## config.mk

```make
export PLATFORM = asap7
export DESIGN_NAME = idex_stage
export DESIGN_NICKNAME = d
export VERILOG_FILES = /design/src/rtl/idex_stage.sv
export SDC_FILE = /design/constraint.sdc
export NUM_CORES = 1
export LEC_CHECK = 0
export BUFFER_PORTS_ARGS = -buffer_cell BUFx2_ASAP7_75t_R
export CAP_MARGIN = 20
export CORE_ASPECT_RATIO = 1.25
export CORE_UTILIZATION = 39
export CORNER = BC
export CTS_BUF_LIST = BUFx4_ASAP7_75t_R BUFx8_ASAP7_75t_R BUFx16f_ASAP7_75t_R
export DETAILED_ROUTE_END_ITERATION = 12
export GPL_ROUTABILITY_DRIVEN = 0
export PLACE_DENSITY = 0.68
export SLEW_MARGIN = 15
export SYNTH_ARGS = -nofsm -noshare
export SYNTH_HDL_FRONTEND = slang
export SYNTH_SLANG_ARGS = --single-unit
export TNS_END_PERCENT = 20
```

## constraint.sdc

```tcl
# times in ps, capacitances in fF
create_clock -name clk_i -period 321 [get_ports clk_i]
set_clock_uncertainty 20 [all_clocks]
set_input_delay 96.3 -clock clk_i [delete_from_list [all_inputs] [get_ports clk_i]]
set_output_delay 96.3 -clock clk_i [all_outputs]
set_load 5 [all_outputs]
```

## src/rtl/idex_stage.sv

```systemverilog
`default_nettype none
// ============================================================================
//  Module   : idex_stage
//  Purpose  : ID/EX pipeline register of the 5-stage RV32I core. Captures the
//             decode-stage control and operand data every clock and presents
//             it to execute. Detects load-use hazards and inserts a bubble for
//             them, inserts a bubble on a taken-branch flush, and freezes
//             completely while the memory stage holds the pipeline.
//  Revision : 1.0 - initial release
// ----------------------------------------------------------------------------
//  Ports
//    clk_i            rising-edge clock
//    rst_i            synchronous, active-high reset
//    hold_i           global freeze (memory stall), highest non-reset priority
//    flush_i          taken branch/jump resolved in EX, kills the entering op
//    valid_d_i        decode slot holds a real instruction
//    *_d_i            decode control, data and register indices
//    *_e_o            registered copies of every *_d_i (control masked when
//                     valid_e_o is low)
//    lduse_stall_o    combinational load-use stall, freezes PC and IF/ID
//    bubble_cnt_o     saturating count of inserted bubbles
//  Configuration
//    IDEX_PERF_EN     when defined, bubble_cnt_o counts bubbles; otherwise it
//                     is tied to zero and no counter register exists.
// ============================================================================
module idex_stage #(
  parameter int XLEN = 32
) (
  input  logic            clk_i,
  input  logic            rst_i,
  input  logic            hold_i,
  input  logic            flush_i,
  input  logic            valid_d_i,
  input  logic            regwrite_d_i,
  input  logic            memwrite_d_i,
  input  logic            jump_d_i,
  input  logic            branch_d_i,
  input  logic            alusrc_d_i,
  input  logic [1:0]      resultsrc_d_i,
  input  logic [2:0]      alucontrol_d_i,
  input  logic [XLEN-1:0] rd1_d_i,
  input  logic [XLEN-1:0] rd2_d_i,
  input  logic [XLEN-1:0] pc_d_i,
  input  logic [XLEN-1:0] immext_d_i,
  input  logic [XLEN-1:0] pcplus4_d_i,
  input  logic [4:0]      rs1_d_i,
  input  logic [4:0]      rs2_d_i,
  input  logic [4:0]      rd_d_i,
  output logic            valid_e_o,
  output logic            regwrite_e_o,
  output logic            memwrite_e_o,
  output logic            jump_e_o,
  output logic            branch_e_o,
  output logic            alusrc_e_o,
  output logic [1:0]      resultsrc_e_o,
  output logic [2:0]      alucontrol_e_o,
  output logic [XLEN-1:0] rd1_e_o,
  output logic [XLEN-1:0] rd2_e_o,
  output logic [XLEN-1:0] pc_e_o,
  output logic [XLEN-1:0] immext_e_o,
  output logic [XLEN-1:0] pcplus4_e_o,
  output logic [4:0]      rs1_e_o,
  output logic [4:0]      rs2_e_o,
  output logic [4:0]      rd_e_o,
  output logic            lduse_stall_o,
  output logic [31:0]     bubble_cnt_o
);

  localparam logic [1:0] C_RESULT_LOAD = 2'b01;

  logic            r_valid;
  logic            r_regwrite;
  logic            r_memwrite;
  logic            r_jump;
  logic            r_branch;
  logic            r_alusrc;
  logic [1:0]      r_resultsrc;
  logic [2:0]      r_alucontrol;
  logic [XLEN-1:0] r_rd1;
  logic [XLEN-1:0] r_rd2;
  logic [XLEN-1:0] r_pc;
  logic [XLEN-1:0] r_immext;
  logic [XLEN-1:0] r_pcplus4;
  logic [4:0]      r_rs1;
  logic [4:0]      r_rs2;
  logic [4:0]      r_rd;

  logic            w_lduse;
  logic            w_bubble;

  // Control captured from an invalid decode slot is kept as-is in the
  // registers; gating with valid here guarantees an invalid slot can never
  // write registers or memory, and keeps the hazard check below honest.
  assign valid_e_o      = r_valid;
  assign regwrite_e_o   = r_valid & r_regwrite;
  assign memwrite_e_o   = r_valid & r_memwrite;
  assign jump_e_o       = r_valid & r_jump;
  assign branch_e_o     = r_valid & r_branch;
  assign alusrc_e_o     = r_valid & r_alusrc;
  assign resultsrc_e_o  = r_valid ? r_resultsrc  : 2'b00;
  assign alucontrol_e_o = r_valid ? r_alucontrol : 3'b000;
  assign rd1_e_o        = r_rd1;
  assign rd2_e_o        = r_rd2;
  assign pc_e_o         = r_pc;
  assign immext_e_o     = r_immext;
  assign pcplus4_e_o    = r_pcplus4;
  assign rs1_e_o        = r_rs1;
  assign rs2_e_o        = r_rs2;
  assign rd_e_o         = r_rd;

  // A load in EX whose destination is a source of the decode instruction.
  // Suppressed under hold (nothing moves anyway) and under flush (the decode
  // instruction is being killed, and the fetch redirect must not be frozen).
  assign w_lduse = valid_e_o
                 & (resultsrc_e_o == C_RESULT_LOAD)
                 & (rd_e_o != 5'd0)
                 & valid_d_i
                 & ((rd_e_o == rs1_d_i) | (rd_e_o == rs2_d_i))
                 & ~hold_i
                 & ~flush_i;

  assign lduse_stall_o = w_lduse;
  assign w_bubble      = flush_i | w_lduse;

  always_ff @(posedge clk_i) begin
    if (rst_i || (!hold_i && w_bubble)) begin
      r_valid      <= 1'b0;
      r_regwrite   <= 1'b0;
      r_memwrite   <= 1'b0;
      r_jump       <= 1'b0;
      r_branch     <= 1'b0;
      r_alusrc     <= 1'b0;
      r_resultsrc  <= 2'b00;
      r_alucontrol <= 3'b000;
      r_rd1        <= '0;
      r_rd2        <= '0;
      r_pc         <= '0;
      r_immext     <= '0;
      r_pcplus4    <= '0;
      r_rs1        <= 5'd0;
      r_rs2        <= 5'd0;
      r_rd         <= 5'd0;
    end else if (!hold_i) begin
      r_valid      <= valid_d_i;
      r_regwrite   <= regwrite_d_i;
      r_memwrite   <= memwrite_d_i;
      r_jump       <= jump_d_i;
      r_branch     <= branch_d_i;
      r_alusrc     <= alusrc_d_i;
      r_resultsrc  <= resultsrc_d_i;
      r_alucontrol <= alucontrol_d_i;
      r_rd1        <= rd1_d_i;
      r_rd2        <= rd2_d_i;
      r_pc         <= pc_d_i;
      r_immext     <= immext_d_i;
      r_pcplus4    <= pcplus4_d_i;
      r_rs1        <= rs1_d_i;
      r_rs2        <= rs2_d_i;
      r_rd         <= rd_d_i;
    end
  end

`ifdef IDEX_PERF_EN
  logic [31:0] r_bubble_cnt;

  always_ff @(posedge clk_i) begin
    if (rst_i) begin
      r_bubble_cnt <= 32'h0;
    end else if (!hold_i && w_bubble && (r_bubble_cnt != 32'hFFFF_FFFF)) begin
      r_bubble_cnt <= r_bubble_cnt + 32'd1;
    end
  end

  assign bubble_cnt_o = r_bubble_cnt;
`else
  assign bubble_cnt_o = 32'h0;
`endif

endmodule
`default_nettype wire

```

# Word level (Yosys, flattened, before mapping)
# Index checks and enable logic that the tools add are counted.
# totals
output_inout_bits	219
register_bits	186
inputBits	190
elab_cells	40
# classes
n_eq_ne	3
bitwise	15
reduce_logical	4
muxes	2
# ops
op	count
bitwise AND 1 bit	11
== test 5 bit	2
nonzero test 5 bit	1
two-way mux 3 bit	1
== test 2 x 1 -> 1 bit, second input constant	1
two-way mux 2 bit	1
NOT 1 bit	2
OR 1 bit	2
logical AND 1 bit	1
zero test 1 bit	1
logical OR 1 bit	1

# Logic depth before layout (Yosys ltp)
# Gate-level depths: netlist (run 1).
# depth
depth_word	11
ltp_mapped	6
depth_no_buf	4

# Worst setup path after synthesis (run 1)
# Ideal clock, no wire load.
# synth_timing
kind	input to output
start	input rs2_d_i[2]
end	output lduse_stall_o
required_ps	204.7
stages	5
arrival_time_ps	218.9
path_slack_ps	-14.2
path_buffers	1
path_cell_list	XNOR2x2 OR5x1 AO211x2 BUFx2 INVx1
# synth_via
elab_chain_cells	5
# synth_rtl
element	line	text
start, declared	47	input logic [4:0] rs2_d_i,
== test 5 bit	118	& ((rd_e_o == rs1_d_i) | (rd_e_o == rs2_d_i))
OR 1 bit	118	
bitwise AND 1 bit	118	
bitwise AND 1 bit	119	& ~hold_i
bitwise AND 1 bit	120	& ~flush_i;
end, declared	65	output logic lduse_stall_o,
# No other way between the ends.

# Final worst setup path (run 1)
# layout_timing
start	register r_rd[1] (netlist: rd_e_o[1])
end	output lduse_stall_o
# layout_via
elab_chain_cells	6
elab_cells_between_ends	9
cone_classes	eq/ne (2); bitwise (6); reduce/logical (1)
# layout_rtl
element	line	text
start, declared	86	logic [4:0] r_rd;
start signal, assigned	159	r_rd <= rd_d_i;
nonzero test 5 bit	116	& (rd_e_o != 5'd0)
bitwise AND 1 bit	116	
bitwise AND 1 bit	117	& valid_d_i
bitwise AND 1 bit *	118	
bitwise AND 1 bit *	119	
bitwise AND 1 bit *	120	
# Every way passes the cells marked *; elsewhere a longest branch is shown, timed or not.

==> out/metrics.cfg, run 1 <==
[power]
total_leakage_power_nw=91.80
peakVddDrop_uv=5570
power.density_mw_per_mm2=15480

[die]
die_h_um=21.16
die_area_um2=366.8
rows=70
ioPinCount=409
die_w_um=17.33
core_area_um2=288.8
start_util=0.3967

[clock_tree]
clkTransAtPathRegs_ps=13
numCtsBuffers=17
htree_levels=4
cts_buffer_depth=2
cts_sinks=186
clockRootBuffer=BUFx4
clock_latency_ps=80
ctsHoldBuffers=0
cts_tree=built

[logic_synthesis]
ys_seq_elements=186
avgSynthCellArea_um2=0.1259
synth_top_area_cell=DFFHQNx1
yosysSeqAreaShare=0.4734
synthTopCellsByArea=DFFHQNx1 (47%), AO32x1 (19%), AND3x1 (14%)
synthesis.instances=910
ys_types=15
yosys_warnings=1
syn_area_um2=114.6
synth.top_cell.area_share=0.4734

[critical_path]
critPathKind=flop to primary output
timing.rr.start=rd_e_o[1]
crit_path_start_kind=flop
worstReg2RegEnd=pc_e_o[23]
crit_required_ps=205
r2r_cells=6
regToRegSetupSlack_ps=62
critPathMaxFanout=4
end_kind=primary output
cp.arrival_ps=233

[finish]
area_delta_synth_final_pct=30.27
layout_common_cells=BUFx2 (374), INVx1 (188), AO32x1 (186)
fin_nets=1432
final_util=0.5168
layout_commonest_cell=BUFx2
diodes=0
drive_gt1_frac=0.3737

[timing]
period_minus_slack_ps=349.1
setup_violations=1
layout_setup_ws_ps=-28.13
rsz0062_at_grt=yes
max-slew-margin-rel=0.3591
maxSlewViolCount=0
timing.hold.ws_ps=17.90
fmaxAchievable_mhz=2864
fin_crit_sh=1.088
hold_viol_final=0
worstMarginPinSlew_ps=205.1

[hold_path]
hp-start=hold_i
min_to=rd1_e_o[28]
worstHoldPathCells=2
min_path_type=input pin to flop

[global_routing]
grt_overflow=0
grt_use_total=0.1048
grt_pass1_vias=9205
grt_pass1_wl_um=4954
grt_max_degree=94

[place]
place.port_buffers=376
dp_hpwl_um=2358
pre_cts_ws_ps=-9.212

[routing]
drc=0
vias_per_cell=7.282
final_antenna_net_count=0
via_count=10160
wl_per_cell_um=2.371
first_pass_iters=4
routed_wl_um=3308
drt_iter0_drc=316

[status]
violations=negative setup slack
status=finished, violations left

[job]
cap_violations=0

## area by class of cell
class | instances | area, um^2
well taps | 140 | 4.082
repair buffers | 415 | 31.78
fillers | 1494 | 139.6
clock buffers | 27 | 7.494
tie cells | 32 | 1.400
clock inverters | 5 | 0.3937
multi-input cells | 399 | 41.38
inverters | 191 | 8.442
flip-flops and latches | 186 | 54.28
## critical path, stage by stage, from the launching register on
cell,delay (ps)
DFFHQNx1,49
XNOR2x2,28
OR5x1,35
AO211x2,21
INVx3,6
BUFx6f,13
## layer usage
layer | up-vias | wire length, um | global-route usage
M1 | 3804 | - | -
M3 | 858 | 1472 | 0.1937
M5 | 4 | 221 | 0.04480
M4 | 229 | 503 | 0.06432
M6 | 4 | 0 | 0
M7 | - | 0 | 0
M2 | 5259 | 1110 | 0.2160
## worst max path at each step
stage	to	slack, ps	start	depth (start not counted)
final	lduse_stall_o	-28	rd_e_o[1]	5
after global routing	lduse_stall_o	-34	rd_e_o[1]	5
after CTS	lduse_stall_o	-31	rd_e_o[4]	5
after global placement	lduse_stall_o	-9	rs1_d_i[1]	6
after detailed placement	lduse_stall_o	-9	rs1_d_i[1]	6
after floorplan	lduse_stall_o	0.6	rs2_d_i[2]	5
## power by group
part	switching [W]	internal, W	leakage [nW]
Sequential	0.0000116	0.000918	30.6
Combinational	0.000186	0.000131	53.5
Clock	0.000380	0.000684	7.74
## repair_timing
| action | 4_1_cts | 5_1_grt |
|---|---|---|
| endpoints found under the setup margin | 1 | 1 |
| pin swaps | 5 | 2 |
| resized for setup | 5 | 1 |
| setup buffers | 0 | 0 |
## state kept, by name (all words and copies together) (netlist names)
signal and count:
r_resultsrc 2, r_alucontrol 3, immext_e_o 32, rs1_e_o 5, rs2_e_o 5, r_alusrc 1
r_jump 1, r_branch 1, rd2_e_o 32, rd1_e_o 32, pc_e_o 32, rd_e_o 5
r_memwrite 1, pcplus4_e_o 32, r_regwrite 1, valid_e_o 1
## stage by stage
stage / area [um^2] / std cells / setup TNS (ps) / total power, W
floorplan: 116.0 / 941 / 0 / 0.001170
global placement: 141.3 / 1363 / -8.621 / 0.001271
detailed placement: 141.3 / 1363 / -9.212 / 0.001272
CTS: 149.2 / 1395 / -31.32 / 0.002320
global route: 149.3 / 1395 / -34.14 / 0.002359
finish: 149.3 / 1395 / -28.13 / 0.002310
## synthesized netlist by cell type, drive strengths merged
master  count
NOR2       10
AO32      186
OR2         1
XNOR2      10
AND3      184
BUF       133
AND5        1
OR5         3
AO211       1
DFFHQN    186
INV       191
TIELO       1
AND2        3
## logic make-up (layout without fill, tap and decap cells)
group | Yosys count | count (layout) | synth area share
flops | 186 | 186 | 0.4734
compound gates | 187 | 187 | 0.1914
other cells | 1 | 32 | 0.0003818
xor+xnor | 10 | 10 | 0.01400
buf+inv | 324 | 638 | 0.1656
simple gates | 202 | 202 | 0.1553
Power figures use the tool's default switching activity.
==> inputs of run 2 (changes only) <==
- ABC_AREA: not set -> 1
- PLACE_DENSITY: 0.68 -> 0.66
==> run 2 against run 1 <==
Effect of this change: the run now ends clean; combinational power is 85% higher; count of clock-buffer cells in the layout fell by 9; sequential power grew 4.5%; cell area increased by 22%; synthesized area increased by 27%; sequential share of layout area shrank 6.4 points; worst setup slack gained 34 ps; largest power group is now registers.
==> out/metrics.cfg, run 2 <==
[status]
status=finished clean

[hold_path]
min_path_type=flop to flop
hp-start=immext_e_o[15]

[critical_path]
crit_family=flip-flops
crit_path_start_kind=flop
timing.rr.start=rd_e_o[3]
cp.arrival_ps=199
critPathKind=flop to primary output
end_kind=primary output
crit_start=rd_e_o[3]
regToRegSetupSlack_ps=82
endpoint=lduse_stall_o
r2r_cells=8
path_cells=XOR2x2 -> NAND2x1 -> NOR3x1 -> OAI21x1 -> INVx1 -> BUFx3
max_stage_delay_ps=52
critPathMaxFanout=4
crit_required_ps=205
cp_slowest_cell=DFFHQNx2
critPathBufInv=2
worstReg2RegEnd=rd2_e_o[13]
path_depth=6

[global_routing]
grt_overflow=0
grt_pass1_wl_um=4850
grt_pass1_vias=9533
grt_use_total=0.08428
grt_max_degree=135

[finish]
diodes=0
area_delta_synth_final_pct=25.11
final_area_um2=181.3
drive_gt1_frac=0.3548
fin_nets=1620
layout_common_cells=BUFx2 (373), NOR2x1 (196), AO21x1 (185)
layout_commonest_cell=BUFx2

[routing]
via_count=9682
vias_per_cell=6.047
routed_wl_um=3176
drt_iter0_drc=144
highest_layer=M5
wl_per_cell_um=1.984
wl_m4_um=399
drc=0
wl_m2_um=1198
wl_m3_um=1349
first_pass_iters=4
final_antenna_net_count=0

[power]
comb_power_share=0.234
pwr-share-seq=0.389
peakVddDrop_uv=5624
p_sw_w=0.0007973
power.density_mw_per_mm2=13800
switching_share=0.3187
finalPower_w=0.002502
total_leakage_power_nw=95.45
p_int_w=0.001705
pwr-share-clk=0.377

[clock_tree]
clockRootBuffer=BUFx8
clock_latency_ps=61
cts_tree=built
numCtsBuffers=17
cts_sinks=186
htree_levels=4
clkTransAtPathRegs_ps=13
cts_buffer_depth=2

[timing]
maxSlewViolCount=0
fmaxAchievable_mhz=3170
setup_violations=0
rsz0062_at_grt=yes
period_minus_slack_ps=315.5
max-slew-margin-rel=0.4298
fin_crit_sh=0.9828
hold_viol_final=0
worstMarginPinSlew_ps=182.5

[die]
core_area_um2=366.3
die_area_um2=453.3
die_h_um=23.55
ioPinCount=409
start_util=0.3957
rows=79
die_w_um=19.24

[logic_synthesis]
ys_seq_elements=186
yosysSeqAreaShare=0.3742
syn_area_um2=145.0
avgSynthCellArea_um2=0.1350
synthesis.instances=1074
ys_types=21
yosys_warnings=1
synth_most_common_cell=NOR2x1
async_flop_share=0
synth.top_cell.area_share=0.3742
synth_top_area_cell=DFFHQNx1
synthTopCellsByArea=DFFHQNx1 (37%), NOR3x1 (16%), NOR2x1 (12%)
synth_common_cells=NOR2x1 (196), DFFHQNx1 (186), AO21x1 (185)
ys.flop_type=DFFHQNx1

[place]
placed_cell_area_um2=172.8
place.port_buffers=376
dp_hpwl_um=2417

[job]
cap_violations=0

-- run 2: metal layers --
| layer | track usage | vias up |
|---|---|---|
| M1 | - | 3958 |
| M2 | 0.1782 | 4904 |
| M3 | 0.1512 | 606 |
| M4 | 0.04822 | 214 |
| M5 | 0.04153 | 0 |
| M6 | 0 | 0 |
| M7 | 0 | - |
-- run 2: stage by stage --
| stage | setup TNS (ps) | utilization | worst slack (ps) | instances | hold WS, ps |
|---|---|---|---|---|---|
| 2_1_floorplan | 0 | - | 29.67 | 1105 | 29.99 |
| 3_3_place_gp | 0 | 0.4719 | 3.945 | 1566 | 31.37 |
| 3_5_place_dp | 0 | 0.4719 | 4.739 | 1566 | 31.13 |
| 4_1_cts | 0 | 0.4950 | 0.02068 | 1601 | 32.16 |
| 5_1_grt | -4.124 | 0.4951 | -4.124 | 1601 | 33.03 |
| 6_report | 0 | 0.4951 | 5.507 | 1601 | 31.73 |
-- run 2: timing repair --
item                       CTS  global route
setup buffers                3             0
resized for setup            4             2
pin swaps                    3             0
setup endpoints to repair    1             1
hold buffers                 0             0
-- run 2: cell families after synthesis --
group,Yosys count,share of synthesized area
AND/OR/NAND/NOR,392,0.3677
buffers and inverters,296,0.1315
AO/OA/AOI/OAI,189,0.1153
flip-flops,186,0.3742
XOR/XNOR,10,0.01106
other,1,0.0003018
-- run 2: worst min-delay path, stage by stage, from the launching register on --
cell	delay [ps]
DFFHQNx1	36
AO21x1	16
NOR3x1	11
-- run 2: layout make-up --
class,instances,area [um^2]
Tie cell,32,1.400
Clock buffer,18,5.482
Tap cell,158,4.607
Timing Repair Buffer,423,33.49
Inverter,179,7.829
Fill cell,1827,184.9
Clock inverter,14,2.566
Sequential cell,186,54.30
Multi-Input combinational cell,591,71.68
-- run 2: power groups by stage --
| stage | Clock [W] | Combinational [W] | Sequential [W] |
|---|---|---|---|
| detailed placement | 0 | 0.000583 | 0.000997 |
| CTS | 0.000962 | 0.000588 | 0.000973 |
| floorplan | 0 | 0.000454 | 0.000992 |
| finish | 0.000944 | 0.000586 | 0.000972 |
| global placement | 0 | 0.000582 | 0.000997 |
| global route | 0.000988 | 0.000610 | 0.000975 |
-- run 2: worst min-delay path by stage --
stage | to | slack (ps) | cells after the start
6_report | immext_e_o[15] | 32 | 2
5_1_grt | pc_e_o[7] | 33 | 2
4_1_cts | immext_e_o[15] | 32 | 2
3_5_place_dp | pc_e_o[7] | 31 | 2
3_3_place_gp | rd2_e_o[12] | 31 | 2
2_1_floorplan | rd1_e_o[9] | 30 | 2
==> inputs of run 3 (changes only) <==
- BUFFER_PORTS_ARGS: -buffer_cell BUFx2_ASAP7_75t_R -> not set
- DONT_BUFFER_PORTS: not set -> 1
- PLACE_DENSITY: 0.66 -> not set
==> run 3 against run 2 <==
Effect of this change: the run now ends with negative setup slack unresolved; flip-flop and latch count did not move; routed wire length shrank 10%; count of clock-buffer cells in the layout increased by 4; power down 2.4%; sequential power is essentially flat; combinational power is 24% lower; cell area is 16% lower; worst hold slack lost 15 ps; critical path type is now input pin to flop.
==> out/metrics.cfg, run 3 (synthesis results as in run 2) <==
[status]
status=finished, violations left
violations=negative setup slack

[die]
core_area_um2=366.3
ioPinCount=409
rows=79
die_area_um2=453.3
die_h_um=23.55
die_w_um=19.24
start_util=0.3957

[critical_path]
worstReg2RegEnd=pcplus4_e_o[19]
cp.arrival_ps=344
r2r_cells=7
cp_slowest_cell=BUFx24
critPathBufInv=2
path_depth=3
timing.rr.start=rd_e_o[4]
critPathKind=input pin to flop
path_cells=BUFx24 -> BUFx24 -> NOR3x1
crit_required_ps=343
end_kind=flop
max_stage_delay_ps=60
crit_family=buffers and inverters
cp_common_cell=BUFx24
critPathMaxFanout=74
crit_path_start_kind=input pin
regToRegSetupSlack_ps=63

[routing]
drt_iter0_drc=154
wl_m4_um=474
vias_per_cell=6.745
via_count=8108
wl_m3_um=1085
first_pass_iters=4
wl_per_cell_um=2.369
wl_m2_um=1054
drc=0
final_antenna_net_count=0
routed_wl_um=2848

[clock_tree]
cts_setup_buffers=0
clockRootBuffer=BUFx8
cts_tree=built
cts_buffer_depth=2
cts_sinks=186
clock_latency_ps=62
htree_levels=4
clkTransAtPathRegs_ps=14
numCtsBuffers=17
ctsHoldBuffers=0
ctsResizeCount=0

[hold_path]
min_path_type=input pin to flop
hp-start=rst_i
worstHoldPathCells=1
min_to=rd1_e_o[17]

[place]
place.port_buffers=0
dp_hpwl_um=2013

[global_routing]
grt_overflow=0
grt_max_degree=374
grt_pass1_vias=7847
grt_pass1_wl_um=4213
grt_use_total=0.07422

[timing]
hold_viol_final=0
rsz0062_at_grt=no
layout_setup_ws_ps=-1.427
worstMarginPinSlew_ps=234.2
final.setup.tns_ps=-3.988
setup_violations=5
fin_crit_sh=1.004
timing.hold.ws_ps=16.36
max-slew-margin-rel=0.2683
fmaxAchievable_mhz=3101
period_minus_slack_ps=322.4
maxSlewViolCount=0

[finish]
multi_input_area_um2=71.62
fin_nets=1221
layout_common_cells=NOR2x1 (196), AO21x1 (185), DFFHQNx1 (181)
drive_gt1_frac=0.1092
n_fill_cell=1707
register_area_um2=54.31
area_delta_synth_final_pct=5.271
layout_commonest_cell=NOR2x1
diodes=0

[job]
cap_violations=0

[power]
peakVddDrop_uv=5821
total_leakage_power_nw=77.06
power.density_mw_per_mm2=16000

-- run 3: worst max-delay path by stage --
stage,startpoint,endpoint
final,rst_i,pc_e_o[21]
after global routing,rd_e_o[4],lduse_stall_o
after CTS,rd_e_o[4],lduse_stall_o
after detailed placement,hold_i,lduse_stall_o
after global placement,hold_i,lduse_stall_o
after floorplan,hold_i,lduse_stall_o
-- run 3: per-stage QoR --
step           setup WS [ps]  instances    util  power, W  cell area (um^2)
2_1_floorplan          29.67       1105       -  0.001446             146.3
5_1_grt                4.285       1202  0.4166  0.002505             152.6
6_report              -1.427       1202  0.4166  0.002442             152.6
3_5_place_dp           15.47       1166  0.3889  0.001389             142.4
3_3_place_gp           3.464       1166  0.3889  0.001387             142.4
4_1_cts                1.194       1198  0.4116  0.002410             150.8
-- run 3: area by class of cell --
cell class                 count  share of cell area
multi-input combinational    591              0.4693
sequential                   186              0.3559
inverter                     179             0.05140
clock buffer                  22             0.04386
tap                          158             0.03019
timing repair buffer          24             0.02943
clock inverter                10             0.01070
tie                           32            0.009173
-- run 3: per-layer routing --
layer | vias up | track usage
M2 | 4124 | 0.1570
M1 | 3159 | -
M7 | - | 0
M6 | 0 | 0
M5 | 6 | 0.04108
M4 | 217 | 0.05440
M3 | 602 | 0.1207
-- run 3: power breakdown --
| group | switching, W | internal (W) | leakage (nW) |
|---|---|---|---|
| clock | 0.000408 | 0.000619 | 7.59 |
| sequential | 0.0000346 | 0.000938 | 30.3 |
| combinational | 0.000281 | 0.000162 | 39.2 |
| total | 0.000723 | 0.00172 | 77.1 |
